## src/rtl/uart_pkg.sv

```systemverilog
// Shared UART definitions: data width and the transmit-issue FSM encoding.
package uart_pkg;

    localparam int UART_DATA_W = 8;

    typedef enum logic [1:0] {
        IDLE      = 2'd0,
        WAIT_BUSY = 2'd1,
        WAIT_DONE = 2'd2
    } tx_state_t;

endpackage

```

## src/rtl/uart_byte_fifo.sv

```systemverilog
// Synchronous byte FIFO: circular buffer with wrapping pointers, a separate
// occupancy counter, full/empty flags and a registered overflow pulse.
// A push is dropped when full, even if a pop happens in the same cycle.
module uart_byte_fifo
    import uart_pkg::*;
#(
    parameter  int DEPTH  = 16,
    localparam int ADDR_W = $clog2(DEPTH)
) (
    input  logic                   clk,
    input  logic                   rst,
    input  logic                   wr_en,
    input  logic [UART_DATA_W-1:0] wr_data,
    input  logic                   rd_en,
    output logic [UART_DATA_W-1:0] rd_data,
    output logic                   full,
    output logic                   empty,
    output logic [ADDR_W:0]        count,
    output logic                   overflow
);

    localparam logic [ADDR_W:0] FULL_CNT = (ADDR_W + 1)'(DEPTH);

    logic [UART_DATA_W-1:0] r_mem [DEPTH];
    logic [ADDR_W-1:0]      r_wr_ptr;
    logic [ADDR_W-1:0]      r_rd_ptr;
    logic [ADDR_W:0]        r_count;
    logic                   r_overflow;
    logic                   w_full;
    logic                   w_empty;
    logic                   w_push;
    logic                   w_pop;

    assign w_full  = (r_count == FULL_CNT);
    assign w_empty = (r_count == '0);
    assign w_push  = wr_en && !w_full;
    assign w_pop   = rd_en && !w_empty;

    // Storage write; contents need no reset because the pointers define validity.
    always_ff @(posedge clk) begin
        if (w_push) begin
            r_mem[r_wr_ptr] <= wr_data;
        end
    end

    // Pointers wrap naturally at DEPTH since DEPTH is a power of two.
    always_ff @(posedge clk) begin
        if (rst) begin
            r_wr_ptr <= '0;
            r_rd_ptr <= '0;
        end else begin
            if (w_push) r_wr_ptr <= r_wr_ptr + ADDR_W'(1);
            if (w_pop)  r_rd_ptr <= r_rd_ptr + ADDR_W'(1);
        end
    end

    // Occupancy counter; a simultaneous push and pop leaves it unchanged.
    always_ff @(posedge clk) begin
        if (rst) begin
            r_count <= '0;
        end else begin
            case ({w_push, w_pop})
                2'b10:   r_count <= r_count + (ADDR_W + 1)'(1);
                2'b01:   r_count <= r_count - (ADDR_W + 1)'(1);
                default: r_count <= r_count;
            endcase
        end
    end

    // One-cycle pulse the cycle after a push was dropped for lack of space.
    always_ff @(posedge clk) begin
        if (rst) r_overflow <= 1'b0;
        else     r_overflow <= wr_en && w_full;
    end

    assign rd_data  = r_mem[r_rd_ptr];
    assign full     = w_full;
    assign empty    = w_empty;
    assign count    = r_count;
    assign overflow = r_overflow;

endmodule

```

## src/rtl/uart_tx_fifo.sv

```systemverilog
// Byte queue and issue controller in front of the UART transmitter.
// Handshake: tx_start is a one-cycle registered request carrying tx_data; the
// transmitter acknowledges by raising tx_busy the following cycle and lowers it
// after the stop bit. A new tx_start is only issued from IDLE with tx_busy low,
// and tx_data is held until the next issue.
module uart_tx_fifo
    import uart_pkg::*;
#(
    parameter  int DEPTH  = 16,
    localparam int ADDR_W = $clog2(DEPTH)
) (
    input  logic                   clk,
    input  logic                   rst,
    input  logic                   wr_en,
    input  logic [UART_DATA_W-1:0] wr_data,
    output logic                   full,
    output logic                   empty,
    output logic [ADDR_W:0]        count,
    output logic                   overflow,
    output logic                   tx_start,
    output logic [UART_DATA_W-1:0] tx_data,
    input  logic                   tx_busy,
    output logic [1:0]             dbg_state
);

    tx_state_t              r_state;
    tx_state_t              w_next_state;
    logic                   w_pop;
    logic                   w_empty;
    logic [UART_DATA_W-1:0] w_head;
    logic                   r_tx_start;
    logic [UART_DATA_W-1:0] r_tx_data;

    uart_byte_fifo #(.DEPTH(DEPTH)) u_fifo (
        .clk      (clk),
        .rst      (rst),
        .wr_en    (wr_en),
        .wr_data  (wr_data),
        .rd_en    (w_pop),
        .rd_data  (w_head),
        .full     (full),
        .empty    (w_empty),
        .count    (count),
        .overflow (overflow)
    );

    // State register.
    always_ff @(posedge clk) begin
        if (rst) r_state <= IDLE;
        else     r_state <= w_next_state;
    end

    // Next-state: issue, wait for the transmitter to take it, wait for it to finish.
    always_comb begin
        w_next_state = r_state;
        case (r_state)
            IDLE:      if (!w_empty && !tx_busy) w_next_state = WAIT_BUSY;
            WAIT_BUSY: if (tx_busy)              w_next_state = WAIT_DONE;
            WAIT_DONE: if (!tx_busy)             w_next_state = IDLE;
            default:                             w_next_state = IDLE;
        endcase
    end

    // Output decode: the pop happens exactly on the IDLE-to-WAIT_BUSY transition.
    always_comb begin
        w_pop = 1'b0;
        if (r_state == IDLE && !w_empty && !tx_busy) w_pop = 1'b1;
    end

    // Registered transmitter request and held data byte.
    always_ff @(posedge clk) begin
        if (rst) begin
            r_tx_start <= 1'b0;
            r_tx_data  <= '0;
        end else begin
            r_tx_start <= w_pop;
            if (w_pop) r_tx_data <= w_head;
        end
    end

    assign empty     = w_empty;
    assign tx_start  = r_tx_start;
    assign tx_data   = r_tx_data;
    assign dbg_state = r_state;

endmodule

```

## config.mk

```make
export PLATFORM = ihp-sg13g2
export DESIGN_NAME = uart_tx_fifo
export DESIGN_NICKNAME = d
export VERILOG_FILES = /design/src/rtl/uart_pkg.sv /design/src/rtl/uart_byte_fifo.sv /design/src/rtl/uart_tx_fifo.sv
export SDC_FILE = /design/constraint.sdc
export NUM_CORES = 1
export LEC_CHECK = 0
export BUFFER_PORTS_ARGS = -buffer_cell sg13g2_buf_2
export CAP_MARGIN = 10
export CORE_ASPECT_RATIO = 0.9
export CORE_UTILIZATION = 60
export DETAILED_ROUTE_END_ITERATION = 16
export GPL_ROUTABILITY_DRIVEN = 0
export PLACE_DENSITY = 0.81
export SLEW_MARGIN = 30
export SYNTH_ARGS = -nofsm -noshare
export SYNTH_HDL_FRONTEND = slang
export SYNTH_SLANG_ARGS = --single-unit
export TNS_END_PERCENT = 1
```

## constraint.sdc

```tcl
create_clock -name clk -period 1.55 [get_ports clk]
set_clock_uncertainty 0.15 [all_clocks]
set_input_delay 0.155 -clock clk [delete_from_list [all_inputs] [get_ports clk]]
set_output_delay 0.155 -clock clk [all_outputs]
set_load 0.02 [all_outputs]
```

## ihp-sg13g2_excerpts/config.mk

```make
# Some lines of ihp-sg13g2/config.mk
# The design's config.mk overrides what is set with ?=.
export DONT_USE_CELLS += \
sg13g2_lgcp_1 \
sg13g2_sighold \
sg13g2_slgcp_1 \
sg13g2_dfrbp_2
export CORE_MARGIN ?= 17.5
export PLACE_DENSITY ?= 0.65
export MIN_ROUTING_LAYER    ?= Metal2
export MAX_ROUTING_LAYER    ?= Metal5
```

## ihp-sg13g2_excerpts/tech.lef

```lef
# Some lines of ihp-sg13g2/lef/sg13g2_tech.lef
LAYER Metal1
  TYPE ROUTING ;
  DIRECTION HORIZONTAL ;
  PITCH 0.42 ;
  WIDTH 0.16 ;
END Metal1
LAYER Metal2
  TYPE ROUTING ;
  DIRECTION VERTICAL ;
  PITCH 0.48 ;
  WIDTH 0.20 ;
END Metal2
LAYER Metal3
  TYPE ROUTING ;
  DIRECTION HORIZONTAL ;
  PITCH 0.42 ;
  WIDTH 0.20 ;
END Metal3
LAYER Metal4
  TYPE ROUTING ;
  DIRECTION VERTICAL ;
  PITCH 0.48 ;
  WIDTH 0.20 ;
END Metal4
LAYER Metal5
  TYPE ROUTING ;
  DIRECTION HORIZONTAL ;
  PITCH 0.42 ;
  WIDTH 0.20 ;
END Metal5
# Some lines of ihp-sg13g2/lef/sg13g2_stdcell.lef
SITE CoreSite
  CLASS CORE ;
  SIZE 0.48 BY 3.78 ;
END CoreSite
```

## ihp-sg13g2_excerpts/setRC.tcl

```tcl
# Some lines of ihp-sg13g2/setRC.tcl
# Resistance in kohm and capacitance in pF, per um of wire. Final timing uses extracted values instead.
set_layer_rc -layer Metal2 -resistance 2.53519E-03 -capacitance 1.69121E-04
set_layer_rc -layer Metal3 -resistance 1.54329E-03 -capacitance 1.82832E-04
set_layer_rc -layer Metal4 -resistance 6.31424E-04 -capacitance 1.66454E-04
set_layer_rc -layer Metal5 -resistance 6.84051E-04 -capacitance 8.57431E-05
set_wire_rc -signal -resistance 2.07259E-03 -capacitance 1.73072E-04
set_wire_rc -clock -resistance 2.48603E-03 -capacitance 1.44812E-04
```

## ihp-sg13g2_excerpts/cells.lib

```liberty
/* An excerpt, not the whole library; the values are those that the flow read. It holds, for a
   selection of cell families, the type with the most total area after synthesis of run 1. It also
   covers part of the worst setup path after synthesis of run 1. Some of that path's arcs have their
   delay table, with only the index points near the path's slews and loads. The other tables are
   samples, cut to their first index points. Everything else is left out. */
/* ihp-sg13g2/lib/sg13g2_stdcell_typ_1p20V_25C.lib */
library (sg13g2_stdcell_typ_1p20V_25C) {
  delay_model : table_lookup;
  capacitive_load_unit (1,pf);
  leakage_power_unit : "1pW";
  time_unit : "1ns";
  voltage_unit : "1V";
  nom_temperature : 25;
  nom_voltage : 1.2;
  operating_conditions (sg13g2_stdcell_typ_1p20V_25C) {
    process : 1;
    temperature : 25;
    voltage : 1.2;
  }
  power_lut_template (POWER_7x7ds1) {
    variable_1 : input_transition_time;
    variable_2 : total_output_net_capacitance;
  }
  lu_table_template (TIMING_DELAY_7x7ds1) {
    variable_1 : input_net_transition;
    variable_2 : total_output_net_capacitance;
  }
  power_lut_template (passive_POWER_7x1ds1) {
    variable_1 : input_transition_time;
  }
  cell (sg13g2_a21oi_2) {
    area : 14.5152;
    pin (Y) {
      direction : "output";
      function : "!((A1*A2)+B1)";
      timing () {
        related_pin : "A2";
        timing_sense : negative_unate;
        timing_type : combinational;
        cell_fall (TIMING_DELAY_7x7ds1) {
          index_1 ("0.0966, 0.174, 0.3294, 0.6408");
          index_2 ("0.001, 0.0468, 0.078");
          values ( \
            "0.0687005, 0.175312, 0.239961", \
            "0.0866366, 0.20758, 0.274904", \
            "0.11129, 0.26087, 0.336004", \
            "0.144108, 0.344108, 0.436008" \
          );
        }
      }
    }
    pin (A1) {
      direction : "input";
      capacitance : 0.00581304;
    }
    pin (A2) {
      direction : "input";
      capacitance : 0.00608028;
    }
    pin (B1) {
      direction : "input";
      capacitance : 0.00564011;
    }
  }
  cell (sg13g2_buf_1) {
    area : 7.2576;
    cell_leakage_power : 110.317;
    pin (X) {
      direction : "output";
      function : "A";
    }
    pin (A) {
      direction : "input";
      capacitance : 0.00226339;
    }
  }
  cell (sg13g2_dfrbpq_1) {
    area : 48.9888;
    cell_leakage_power : 510.516;
    pin (Q) {
      direction : "output";
      function : "IQ";
      timing () {
        related_pin : "CLK";
        timing_sense : non_unate;
        timing_type : rising_edge;
        cell_fall (TIMING_DELAY_7x7ds1) {
          index_1 ("0.0186, 0.0966");
          index_2 ("0.0234, 0.039");
          values ( \
            "0.209118, 0.243731", \
            "0.246853, 0.281603" \
          );
        }
      }
    }
    pin (CLK) {
      direction : "input";
      capacitance : 0.00276968;
      internal_power () {
        rise_power (passive_POWER_7x1ds1) {
          index_1 ("0.0186, 0.0966");
          values ( \
            "0.0110468, 0.0106605" \
          );
        }
      }
    }
    pin (D) {
      direction : "input";
      capacitance : 0.00141962;
    }
    pin (RESET_B) {
      direction : "input";
      capacitance : 0.00508666;
    }
    ff (IQ,IQN) {
      clear : "RESET_B'";
      clocked_on : "CLK";
      next_state : "D";
    }
  }
  cell (sg13g2_mux2_1) {
    area : 18.144;
    cell_leakage_power : 246.339;
    pin (X) {
      direction : "output";
      function : "(!S*A0)+(S*A1)";
      internal_power () {
        related_pin : "S";
        rise_power (POWER_7x7ds1) {
          index_1 ("0.0186, 0.0966, 0.174");
          index_2 ("0.001, 0.0234");
          values ( \
            "0.00907677, 0.00945737", \
            "0.00898543, 0.00934673", \
            "0.00895423, 0.00924473" \
          );
        }
      }
    }
    pin (A0) {
      direction : "input";
      capacitance : 0.00278055;
    }
    pin (A1) {
      direction : "input";
      capacitance : 0.00288461;
    }
    pin (S) {
      direction : "input";
      capacitance : 0.00505031;
    }
  }
  cell (sg13g2_nand4_1) {
    area : 10.8864;
    pin (Y) {
      direction : "output";
      function : "!(A*B*C*D)";
      timing () {
        related_pin : "D";
        timing_sense : negative_unate;
        timing_type : combinational;
        cell_rise (TIMING_DELAY_7x7ds1) {
          index_1 ("0.0186, 0.0966");
          index_2 ("0.001, 0.0234");
          values ( \
            "0.0341768, 0.100116", \
            "0.0675785, 0.143957" \
          );
        }
      }
    }
    pin (A) {
      direction : "input";
      capacitance : 0.00287103;
    }
    pin (B) {
      direction : "input";
      capacitance : 0.00301034;
    }
    pin (C) {
      direction : "input";
      capacitance : 0.00302907;
    }
    pin (D) {
      direction : "input";
      capacitance : 0.00299934;
    }
  }
  cell (sg13g2_nor4_2) {
    area : 21.7728;
    pin (Y) {
      direction : "output";
      function : "!(A+B+C+D)";
      timing () {
        related_pin : "A";
        timing_sense : negative_unate;
        timing_type : combinational;
        cell_rise (TIMING_DELAY_7x7ds1) {
          index_1 ("0.0186, 0.0966, 0.174");
          index_2 ("0.001, 0.0468");
          values ( \
            "0.111204, 0.386114", \
            "0.13666, 0.41212", \
            "0.153314, 0.431654" \
          );
        }
      }
    }
    pin (A) {
      direction : "input";
      capacitance : 0.00575888;
    }
    pin (B) {
      direction : "input";
      capacitance : 0.00571716;
    }
    pin (C) {
      direction : "input";
      capacitance : 0.00567206;
    }
    pin (D) {
      direction : "input";
      capacitance : 0.00553397;
    }
  }
}
```

# Cells and area after synthesis of run 1, for the excerpt's cell types

Instances and area:

| cell             | count | area (µm²) |
|---|---|---|
| dfrbpq_1         | 153   | 7,495.3 |
| mux2_1           | 136   | 2,467.6 |
| buf_1            | 32    | 232.2 |
| nor4_2           | 1     | 21.8 |
| a21oi_2          | 1     | 14.5 |
| nand4_1          | 1     | 10.9 |
| other types (25) | 197   | 3,005.8 |
| total            | 521   | 13,248.1 |

# Worst setup path after synthesis of run 1, arc by arc

No wires, ideal clock.

Kind: register to register
Clock arrival at the launching flip-flop: 0.0000 ns

Arcs:

| cell     | pins     | transitions  | input transition (ns) | fanout | load capacitance (pF) | cell delay (ns) |
|---|---|---|---|---|---|---|
| dfrbpq_1 | CLK to Q | rise to fall | 0.0000                | 2      | 0.0284                | 0.2112 |
| buf_8    | A to X   | fall to fall | 0.0936                | 10     | 0.0309                | 0.1095 |
| nor4_2   | A to Y   | fall to rise | 0.0295                | 5      | 0.0183                | 0.2186 |
| a21oi_2  | A2 to Y  | rise to fall | 0.2198                | 2      | 0.0120                | 0.1249 |
| buf_8    | A to X   | fall to fall | 0.0769                | 10     | 0.0269                | 0.1000 |
| nand4_1  | D to Y   | fall to rise | 0.0275                | 1      | 0.0039                | 0.0466 |
| buf_4    | A to X   | rise to rise | 0.0505                | 8      | 0.0408                | 0.1206 |
| mux2_1   | S to X   | rise to fall | 0.0578                | 1      | 0.0014                | 0.1566 |

Arrival time: 1.0881 ns
Data required time: 1.2778 ns
Slack: 0.1897 ns

==> impl_metrics.json, run 1 <==
{
  "ys_warn_count": 1,
  "status": "complete, but fails checks",
  "dp_hpwl_um": 15400,
  "start_util_pct": 62.4,
  "startpoint_type": "register",
  "crit_type": "reg2reg",
  "peakVddDrop_mv": 6.04,
  "cts_tree": "built",
  "cp_slowest_cell": "dfrbpq_1",
  "layout_setup_ws_ns": 0.0411,
  "synth-seq-cells": 153,
  "vias": 4670,
  "tightest_slew_ns": 0.339,
  "num_rows": 36,
  "nNetsFinal": 784,
  "synthTopCellsByCount": "dfrbpq_1 (153), mux2_1 (136), buf_1 (32), mux4_1 (32)",
  "leakage_nw": 437,
  "initialDrtViolationCount": 234,
  "cts_setup_buffers": 0,
  "synth_most_common_cell": "dfrbpq_1",
  "ys_seq_area_share_pct": 56.6,
  "crit_chain": "buf_1 > mux4_1 > a22oi_1 > a21o_1 > a21oi_1",
  "io_buffers": 30,
  "grt_pass1_wl_um": 35300,
  "core_area_um2": 21200,
  "drv_cap": 0,
  "period_share_pct": 97.3,
  "timing.critical_path.depth": 5,
  "area_growth_pct": 23.0,
  "multi_input_area_um2": 5020,
  "drv_fanout": 1,
  "dp_slack_ns": 0.0719,
  "dieArea_um2": 33700,
  "path_max_fanout": 7,
  "fin_crit_ns": 1.51,
  "fp.dieW_um": 192,
  "yosys.area.top_type": "dfrbpq_1",
  "wl_metal3_um": 9660,
  "grt_pass1_vias": 5001,
  "rsz0062_at_grt": "no",
  "p_per_area_nw_per_um2": 747,
  "numCtsBuffers": 49,
  "grtUsageTotal_pct": 9.26,
  "min_path_cells": 2,
  "crit_arrival_ns": 1.61,
  "cp_slowest_stage_delay_ns": 0.34,
  "wl_metal2_um": 12200,
  "hold_slack_ns": 0.148,
  "drcViolationCount": 0,
  "hold_path.class": "reg2reg",
  "route.metal4.wl_um": 651,
  "synth_ff_type": "dfrbpq_1",
  "clockBufferDepth": 3,
  "post-synth-top-area-fraction_pct": 56.6,
  "clock.fmax_ghz": 0.663,
  "seqCellArea_um2": 7500,
  "drt_pass1_iterations": 5,
  "critPathRequiredTime_ns": 1.65,
  "ant_nets": 0,
  "finalHoldViolCount": 0,
  "wirelength_um": 22600,
  "syn_area_um2": 13200,
  "synth_area_per_cell_um2": 25.4,
  "htreeDepth": 5,
  "tap_cells": 0,
  "worst_r2r_path_depth": 5,
  "cts_root_buf": "buf_8",
  "synth_cell_types": 31,
  "die_y_um": 176,
  "clk_pin_slew_ns": 0.03,
  "nFillCells": 790,
  "gr-total-overflow": 0,
  "end_kind": "register",
  "slew_violations": 0,
  "cp_num_buf_inv": 1,
  "crit_family": "compound AO/OA/AOI/OAI gates",
  "diodes": 0,
  "drt-vias-per-instance": 6.01,
  "yosys-top-cells-area": "dfrbpq_1 (57%), mux2_1 (19%), mux4_1 (9.2%), buf_1 (1.8%), buf_8 (1.6%)",
  "wire_per_inst_um": 29.0,
  "synthCells": 521,
  "relSlewSlack_pct": 86.5,
  "drive_gt1_share_pct": 14.0,
  "grt_max_degree": 17,
  "clock_latency_ns": 0.37,
  "antenna_found_initial": 0,
  "finalSetupTns_ns": 0,
  "violations": "max-fanout violations",
  "cts_sinks": 153,
  "ioPinCount": 31,
  "setup_violations": 0
}
-- cell usage in the layout (no fill, tap or decap), types with 13 or more instances in the layout --
cell / count
a22oi_1: 18
nand3_1: 16
buf_2: 45
a21oi_1: 13
buf_1: 40
dfrbpq_1: 153
mux2_1: 136
buf_16: 16
mux4_1: 32
tiehi: 153
nor2_1: 18
buf_8: 37
-- cell type report --
class,count,area share [%]
Inverter,5,0.167
Tie cell,153,6.81
Clock buffer,49,9.23
Multi-Input combinational cell,301,30.8
Clock inverter,7,0.234
Sequential cell,153,46.0
Timing Repair Buffer,109,6.78
-- registers in the layout, summed over array words and instances, names as in the netlist --
name / count
u_fifo.count: 5
dbg_state: 2
u_fifo.r_mem: 128
u_fifo.r_wr_ptr: 4
tx_start: 1
u_fifo.r_rd_ptr: 4
tx_data: 8
u_fifo.overflow: 1
-- logic make-up (layout without fill, tap and decap cells) --
family	after synthesis	after routing	synth area share, %
AND/OR/NAND/NOR	82	82	5.79
other	1	153	0.0548
XOR/XNOR	3	3	0.329
buffers and inverters	66	170	5.51
AO/OA/AOI/OAI	48	48	3.91
flip-flops	153	153	56.6
multiplexers	168	168	27.8
-- worst register-to-register path, stage by stage (launching register included) --
cell	delay, ns
dfrbpq_1	0.34
buf_1	0.23
mux4_1	0.28
a22oi_1	0.17
a21o_1	0.17
a21oi_1	0.06
-- stage by stage --
stage,cells,total power [mW],utilization (%),area [µm²]
after floorplan,673,7.31,-,14400
after global placement,709,7.66,68.6,14600
after detailed placement,709,7.71,68.6,14600
after CTS,777,12.2,76.8,16300
after global routing,777,12.6,76.8,16300
final,777,12.2,76.8,16300
-- layer usage --
metal | part of all wire (%) | vias to the layer above | track usage, %
Metal5 | 0 | - | 0
Metal4 | 2.9 | 0 | 0.263
Metal1 | - | 2414 | -
Metal3 | 43 | 111 | 14.4
Metal2 | 54 | 2145 | 23.4
-- final timing paths --
path	start	endpoint	slack, ns
worst min register to register	tx_data[6]	tx_data[6]	0.15
worst max-delay path	u_fifo.r_rd_ptr[1]	tx_data[7]	0.04
worst min-delay path	tx_data[6]	tx_data[6]	0.15
worst max register to register	u_fifo.r_rd_ptr[1]	tx_data[7]	0.04
-- power by group --
group | switching, mW | total (mW) | internal, mW
Clock | 1.36 | 4.43 | 3.07
Sequential | 0.199 | 6.15 | 5.95
Combinational | 0.772 | 1.59 | 0.822
Total | 2.33 | 12.2 | 9.84
-- timing repair --
action                                 in CTS  in global routing
endpoints found under the hold margin      69                  0
gates resized for setup                     0                  3
hold buffers                               12                  0
setup endpoints to repair                   0                 26
Power figures use the tool's default switching activity.
==> run 2, diff against run 1 <==
--- a/config.mk
+++ b/config.mk
@@ -8,10 +8,10 @@
 export BUFFER_PORTS_ARGS = -buffer_cell sg13g2_buf_2
 export CAP_MARGIN = 10
 export CORE_ASPECT_RATIO = 0.9
-export CORE_UTILIZATION = 60
+export CORE_UTILIZATION = 57
 export DETAILED_ROUTE_END_ITERATION = 16
 export GPL_ROUTABILITY_DRIVEN = 0
-export PLACE_DENSITY = 0.81
+export PLACE_DENSITY = 0.78
 export SLEW_MARGIN = 30
 export SYNTH_ARGS = -nofsm -noshare
 export SYNTH_HDL_FRONTEND = slang
==> constraint.sdc (replaced) <==
create_clock -name clk -period 1.55 [get_ports clk]
set_clock_uncertainty 0.15 [all_clocks]
set_input_delay 0.2325 -clock clk [delete_from_list [all_inputs] [get_ports clk]]
set_output_delay 0.2325 -clock clk [all_outputs]
set_load 0.02 [all_outputs]
==> run 2 against run 1 <==
- the flow still finishes with violations (max-fanout violations)
- worst setup slack gained 0.023 ns
- core utilization shrank 4.6 points
- largest power group unchanged
- flip-flop and latch count unchanged
- combinational power barely moved
- sequential power about the same
- sequential share of layout area grew 0.38 points
- global-route usage is 0.27 points lower
- worst hold slack worse by 0.10 ns
- power is 0.21% lower
- die area increased by 4.3%
- first-iteration DRC count shrank 24%
- critical path depth down 1
==> impl_metrics.json, run 2 (synthesis gave the netlist of run 1 again) <==
{
  "fin_crit_ns": 1.49,
  "clock.fmax_ghz": 0.673,
  "gr-total-overflow": 0,
  "tightest_slew_ns": 0.492,
  "peakVddDrop_mv": 11.8,
  "die_y_um": 180,
  "drv_cap": 0,
  "drive_gt1_share_pct": 14.2,
  "top_register": "u_fifo.r_mem",
  "dieArea_um2": 35200,
  "cts_root_buf": "buf_8",
  "setup_violations": 0,
  "clk_pin_slew_ns": 0.03,
  "path_max_fanout": 7,
  "io_buffers": 30,
  "numCtsBuffers": 49,
  "drt-vias-per-instance": 5.99,
  "wirelength_um": 23000,
  "largest_reg_flops": 128,
  "crit_type": "reg2out",
  "area_growth_pct": 22.1,
  "leakage_nw": 519,
  "htreeDepth": 5,
  "ant_nets": 0,
  "slew_violations": 0,
  "critPathRequiredTime_ns": 1.17,
  "cts_sinks": 153,
  "final_common_cell": "tiehi",
  "power_mw": 12.1,
  "start_util_pct": 59.1,
  "final_area_um2": 16200,
  "grt_pass1_wl_um": 35400,
  "clockBufferDepth": 3,
  "clock_latency_ns": 0.37,
  "drt_pass1_iterations": 4,
  "dp_hpwl_um": 16200,
  "p_per_area_nw_per_um2": 751,
  "grt_pass1_vias": 4948,
  "diodes": 0,
  "antenna_found_initial": 0,
  "relSlewSlack_pct": 80.4,
  "final_cell_mix": "tiehi (153), dfrbpq_1 (150), mux2_1 (136), buf_2 (41), buf_1 (39)",
  "drv_fanout": 1,
  "use_metal4_pct": 0.0655,
  "busiest_layer": "Metal2",
  "fp.dieW_um": 196,
  "startpoint_type": "register",
  "core_area_um2": 22400,
  "hold_path.class": "in2reg",
  "use_metal3_pct": 14.3,
  "rsz0062_at_grt": "no",
  "grt_max_degree": 17,
  "cts_tree": "built",
  "tap_cells": 0,
  "vias": 4596,
  "period_share_pct": 95.8,
  "initialDrtViolationCount": 179,
  "crit_arrival_ns": 1.10,
  "end_kind": "output port",
  "wire_per_inst_um": 30.0,
  "metal2_usage_pct": 22.7,
  "ioPinCount": 31,
  "finalHoldViolCount": 0,
  "grtUsageTotal_pct": 8.99,
  "num_rows": 37,
  "violations": "max-fanout violations",
  "nNetsFinal": 774,
  "drcViolationCount": 0,
  "place_area_um2": 14500,
  "status": "complete, but fails checks"
}
[run 2: cell count changes in the layout (fill, tap and decap cells not counted), sizes merged]
cell,before,now
dlygate4sd3,12,6
buf,146,142
[run 2: final cells by class]
type	count	area, µm²
clock buffers	49	1500
flip-flops and latches	153	7500
inverters	5	27.2
tie cells	153	1110
clock inverters	7	38.1
fillers	882	6250
multi-input cells	301	5020
repair buffers	99	978
[run 2: per-layer routing]
metal / part of all wire [%] / wire (µm)
Metal5: 0 / 0
Metal4: 1.9 / 447
Metal3: 44 / 10200
Metal2: 54 / 12400
[run 2: per-stage QoR]
stage                     utilization [%]  std cells  setup slack (ns)  TNS [ns]  hold WS (ns)
after floorplan                         -        673             0.190         0         0.144
after global placement               64.6        704            0.0459         0         0.137
after detailed placement             64.6        704           -0.0209    -0.102         0.140
after CTS                            71.9        766           0.00433         0        0.0240
after global routing                 72.1        767           0.00268         0        0.0298
final                                72.1        767            0.0644         0        0.0453
[run 2: path summary, 6_finish.rpt]
check                          to  depth (start not counted)  slack, ns                from
hold / removal    u_fifo.count[0]                          3       0.05               wr_en
setup reg to reg       tx_data[2]                          5       0.08  u_fifo.r_rd_ptr[1]
setup / recovery             full                          4       0.06     u_fifo.count[1]
hold reg to reg        tx_data[2]                          2       0.15          tx_data[2]
[run 2: timing repair]
action / 4_1_cts / 5_1_grt
endpoints found under the hold margin: 13 / 0
resized for setup: 3 / 8
setup buffers: 0 / 1
setup endpoints to repair: 9 / 68
hold buffers: 6 / 0
pin swaps: 2 / 2
gates cloned: 0 / 0
[run 2: worst max-delay path, stage by stage, from the launching register on]
cell and delay [ns]:
dfrbpq_1 0.21, or4_1 0.24, buf_4 0.11, nor2_1 0.06, buf_2 0.11
[run 2: report_power, final]
group | internal [mW] | total (mW) | switching, mW
Combinational | 0.820 | 1.58 | 0.763
Sequential | 5.96 | 6.16 | 0.199
Clock | 3.07 | 4.41 | 1.34
Total | 9.85 | 12.1 | 2.30
==> run 3, diff against run 2 <==
--- a/config.mk
+++ b/config.mk
@@ -8,7 +8,8 @@
 export BUFFER_PORTS_ARGS = -buffer_cell sg13g2_buf_2
 export CAP_MARGIN = 10
 export CORE_ASPECT_RATIO = 0.9
-export CORE_UTILIZATION = 57
+export CORE_MARGIN = 20
+export CORE_UTILIZATION = 55
 export DETAILED_ROUTE_END_ITERATION = 16
 export GPL_ROUTABILITY_DRIVEN = 0
 export PLACE_DENSITY = 0.78
==> constraint.sdc (replaced) <==
create_clock -name clk -period 1.2 [get_ports clk]
set_clock_uncertainty 0.15 [all_clocks]
set_input_delay 0.18 -clock clk [delete_from_list [all_inputs] [get_ports clk]]
set_output_delay 0.18 -clock clk [all_outputs]
set_load 0.02 [all_outputs]
==> run 3 against run 2 <==
- the run ends with max-fanout violations, negative setup slack unresolved
- first-iteration DRC count rose by 33%
- final area up 5.5%
- critical path depth grew 1
- sequential share of layout area shrank 2.4 points
- count of clock-buffer cells in the layout up 1
- flip-flop and latch count did not move
- power increased by 33%
- register-to-register slack worse by 0.31 ns
==> impl_metrics.json, run 3 (synthesis gave the netlist of run 1 again) <==
{
  "status": "complete, but fails checks",
  "violations": "max-fanout violations, negative setup slack",
  "initialDrtViolationCount": 238,
  "numCtsBuffers": 49,
  "layout_setup_ws_ns": -0.263,
  "peakVddDrop_mv": 7.88,
  "hold_path.class": "in2reg",
  "final_area_um2": 17100,
  "final_common_cell": "tiehi",
  "p_int_mw": 13.1,
  "path_max_fanout": 3,
  "io_buffers": 30,
  "nFillCells": 930,
  "finalHoldViolCount": 0,
  "crit_type": "reg2out",
  "clk_pin_slew_ns": 0.03,
  "p_seq_share_pct": 48.9,
  "ioPinCount": 31,
  "die_y_um": 187,
  "clock.fmax_ghz": 0.684,
  "clockBufferDepth": 3,
  "clockPowerShare_pct": 35.3,
  "power_mw": 16.2,
  "wirelength_um": 24000,
  "drt-vias-per-instance": 5.94,
  "ant_nets": 0,
  "setup_violations": 147,
  "vias": 4787,
  "htreeDepth": 5,
  "fin_crit_ns": 1.46,
  "tap_cells": 0,
  "final_cell_mix": "tiehi (153), dfrbpq_1 (149), mux2_1 (136), buf_8 (72), buf_1 (45)",
  "drv_fanout": 1,
  "period_share_pct": 122,
  "grtUsageTotal_pct": 8.49,
  "cts_tree": "built",
  "rsz0062_at_grt": "yes",
  "pwr-share-comb_pct": 15.9,
  "tightest_slew_ns": 0.230,
  "largest_reg_flops": 128,
  "relSlewSlack_pct": 90.8,
  "gr-total-overflow": 0,
  "grt_pass1_wl_um": 37400,
  "num_rows": 38,
  "end_kind": "output port",
  "antenna_found_initial": 0,
  "fp.dieW_um": 204,
  "place_area_um2": 15300,
  "diodes": 0,
  "hold_slack_ns": 0.0387,
  "area_growth_pct": 28.8,
  "leakage_nw": 546,
  "drt_pass1_iterations": 4,
  "final_cells": 806,
  "wire_per_inst_um": 29.8,
  "dpl.cell_count": 739,
  "power.switching_mw": 3.14,
  "dieArea_um2": 38100,
  "grt_pass1_vias": 5213,
  "drv_cap": 0,
  "start_util_pct": 56.5,
  "top_register": "u_fifo.r_mem",
  "slew_violations": 0,
  "cts_sinks": 153,
  "dp_slack_ns": -0.174,
  "drive_gt1_share_pct": 18.2,
  "drcViolationCount": 0,
  "dp_hpwl_um": 17200,
  "startpoint_type": "register",
  "grt_max_degree": 17,
  "critPathRequiredTime_ns": 0.87,
  "core_area_um2": 23400,
  "clock_latency_ns": 0.37,
  "p_per_area_nw_per_um2": 949,
  "crit_arrival_ns": 1.13,
  "cts_root_buf": "buf_8",
  "nNetsFinal": 812,
  "switching_share_pct": 19.4
}
-- run 3: cell types whose count changed in the layout (fill, tap and decap cells not counted), moves of 2 or more --
cell     change
buf_8       +35
nor2_2       +2
nor2_1       -2
a21oi_1      -2
buf_4        -4
buf_1        +6
a21oi_2      +2
-- run 3: path summary, 6_finish.rpt --
check / from / cells after the start / end / slack [ns]
min: wr_data[4] / 3 / u_fifo.r_mem[11][4] / 0.04
max reg2reg: u_fifo.count[3] / 8 / u_fifo.r_rd_ptr[1] / -0.23
min reg2reg: tx_data[0] / 2 / tx_data[0] / 0.15
max: u_fifo.count[3] / 5 / empty / -0.26
-- run 3: critical path: stages (launching register included) --
cell      delay, ns
dfrbpq_2       0.18
buf_1          0.07
or4_1          0.24
buf_2          0.11
nor2_2         0.07
buf_8          0.09
-- run 3: repair_timing --
action | 4_1_cts | 5_1_grt
endpoints found under the setup margin | 152 | 157
setup buffers | 4 | 0
gates resized for setup | 12 | 13
hold buffers | 6 | 0
pin swaps | 4 | 5
hold endpoints to repair | 13 | 0
-- run 3: power groups by stage --
stage / clock [mW] / combinational (mW) / sequential (mW)
after floorplan: 0 / 1.45 / 7.99
after global placement: 0 / 2.21 / 7.94
after detailed placement: 0 / 2.27 / 7.97
after CTS: 5.75 / 2.42 / 7.92
after global routing: 5.97 / 2.74 / 7.96
final: 5.71 / 2.57 / 7.92
-- run 3: final cells by class --
type	instances	area, µm²	area share, %
Timing Repair Buffer	137	1840	10.8
Clock buffer	50	1510	8.86
Multi-Input combinational cell	301	5040	29.5
Clock inverter	7	38.1	0.223
Sequential cell	153	7500	44.0
Inverter	5	27.2	0.159
Tie cell	153	1110	6.51
-- run 3: per-stage QoR --
stage / utilization (%) / setup TNS, ns
finish: 72.8 / -20.95
global route: 72.8 / -31.88
CTS: 72.5 / -22.22
detailed placement: 65.1 / -16.45
global placement: 65.1 / -11.10
floorplan: - / -13.75
-- run 3: layer usage --
metal   share of wire [%]  routed length, µm  GRT usage, %
Metal5                  0                  0             0
Metal4                2.1                512        0.0801
Metal2                 55              13200          21.0
Metal3                 43              10300          13.7
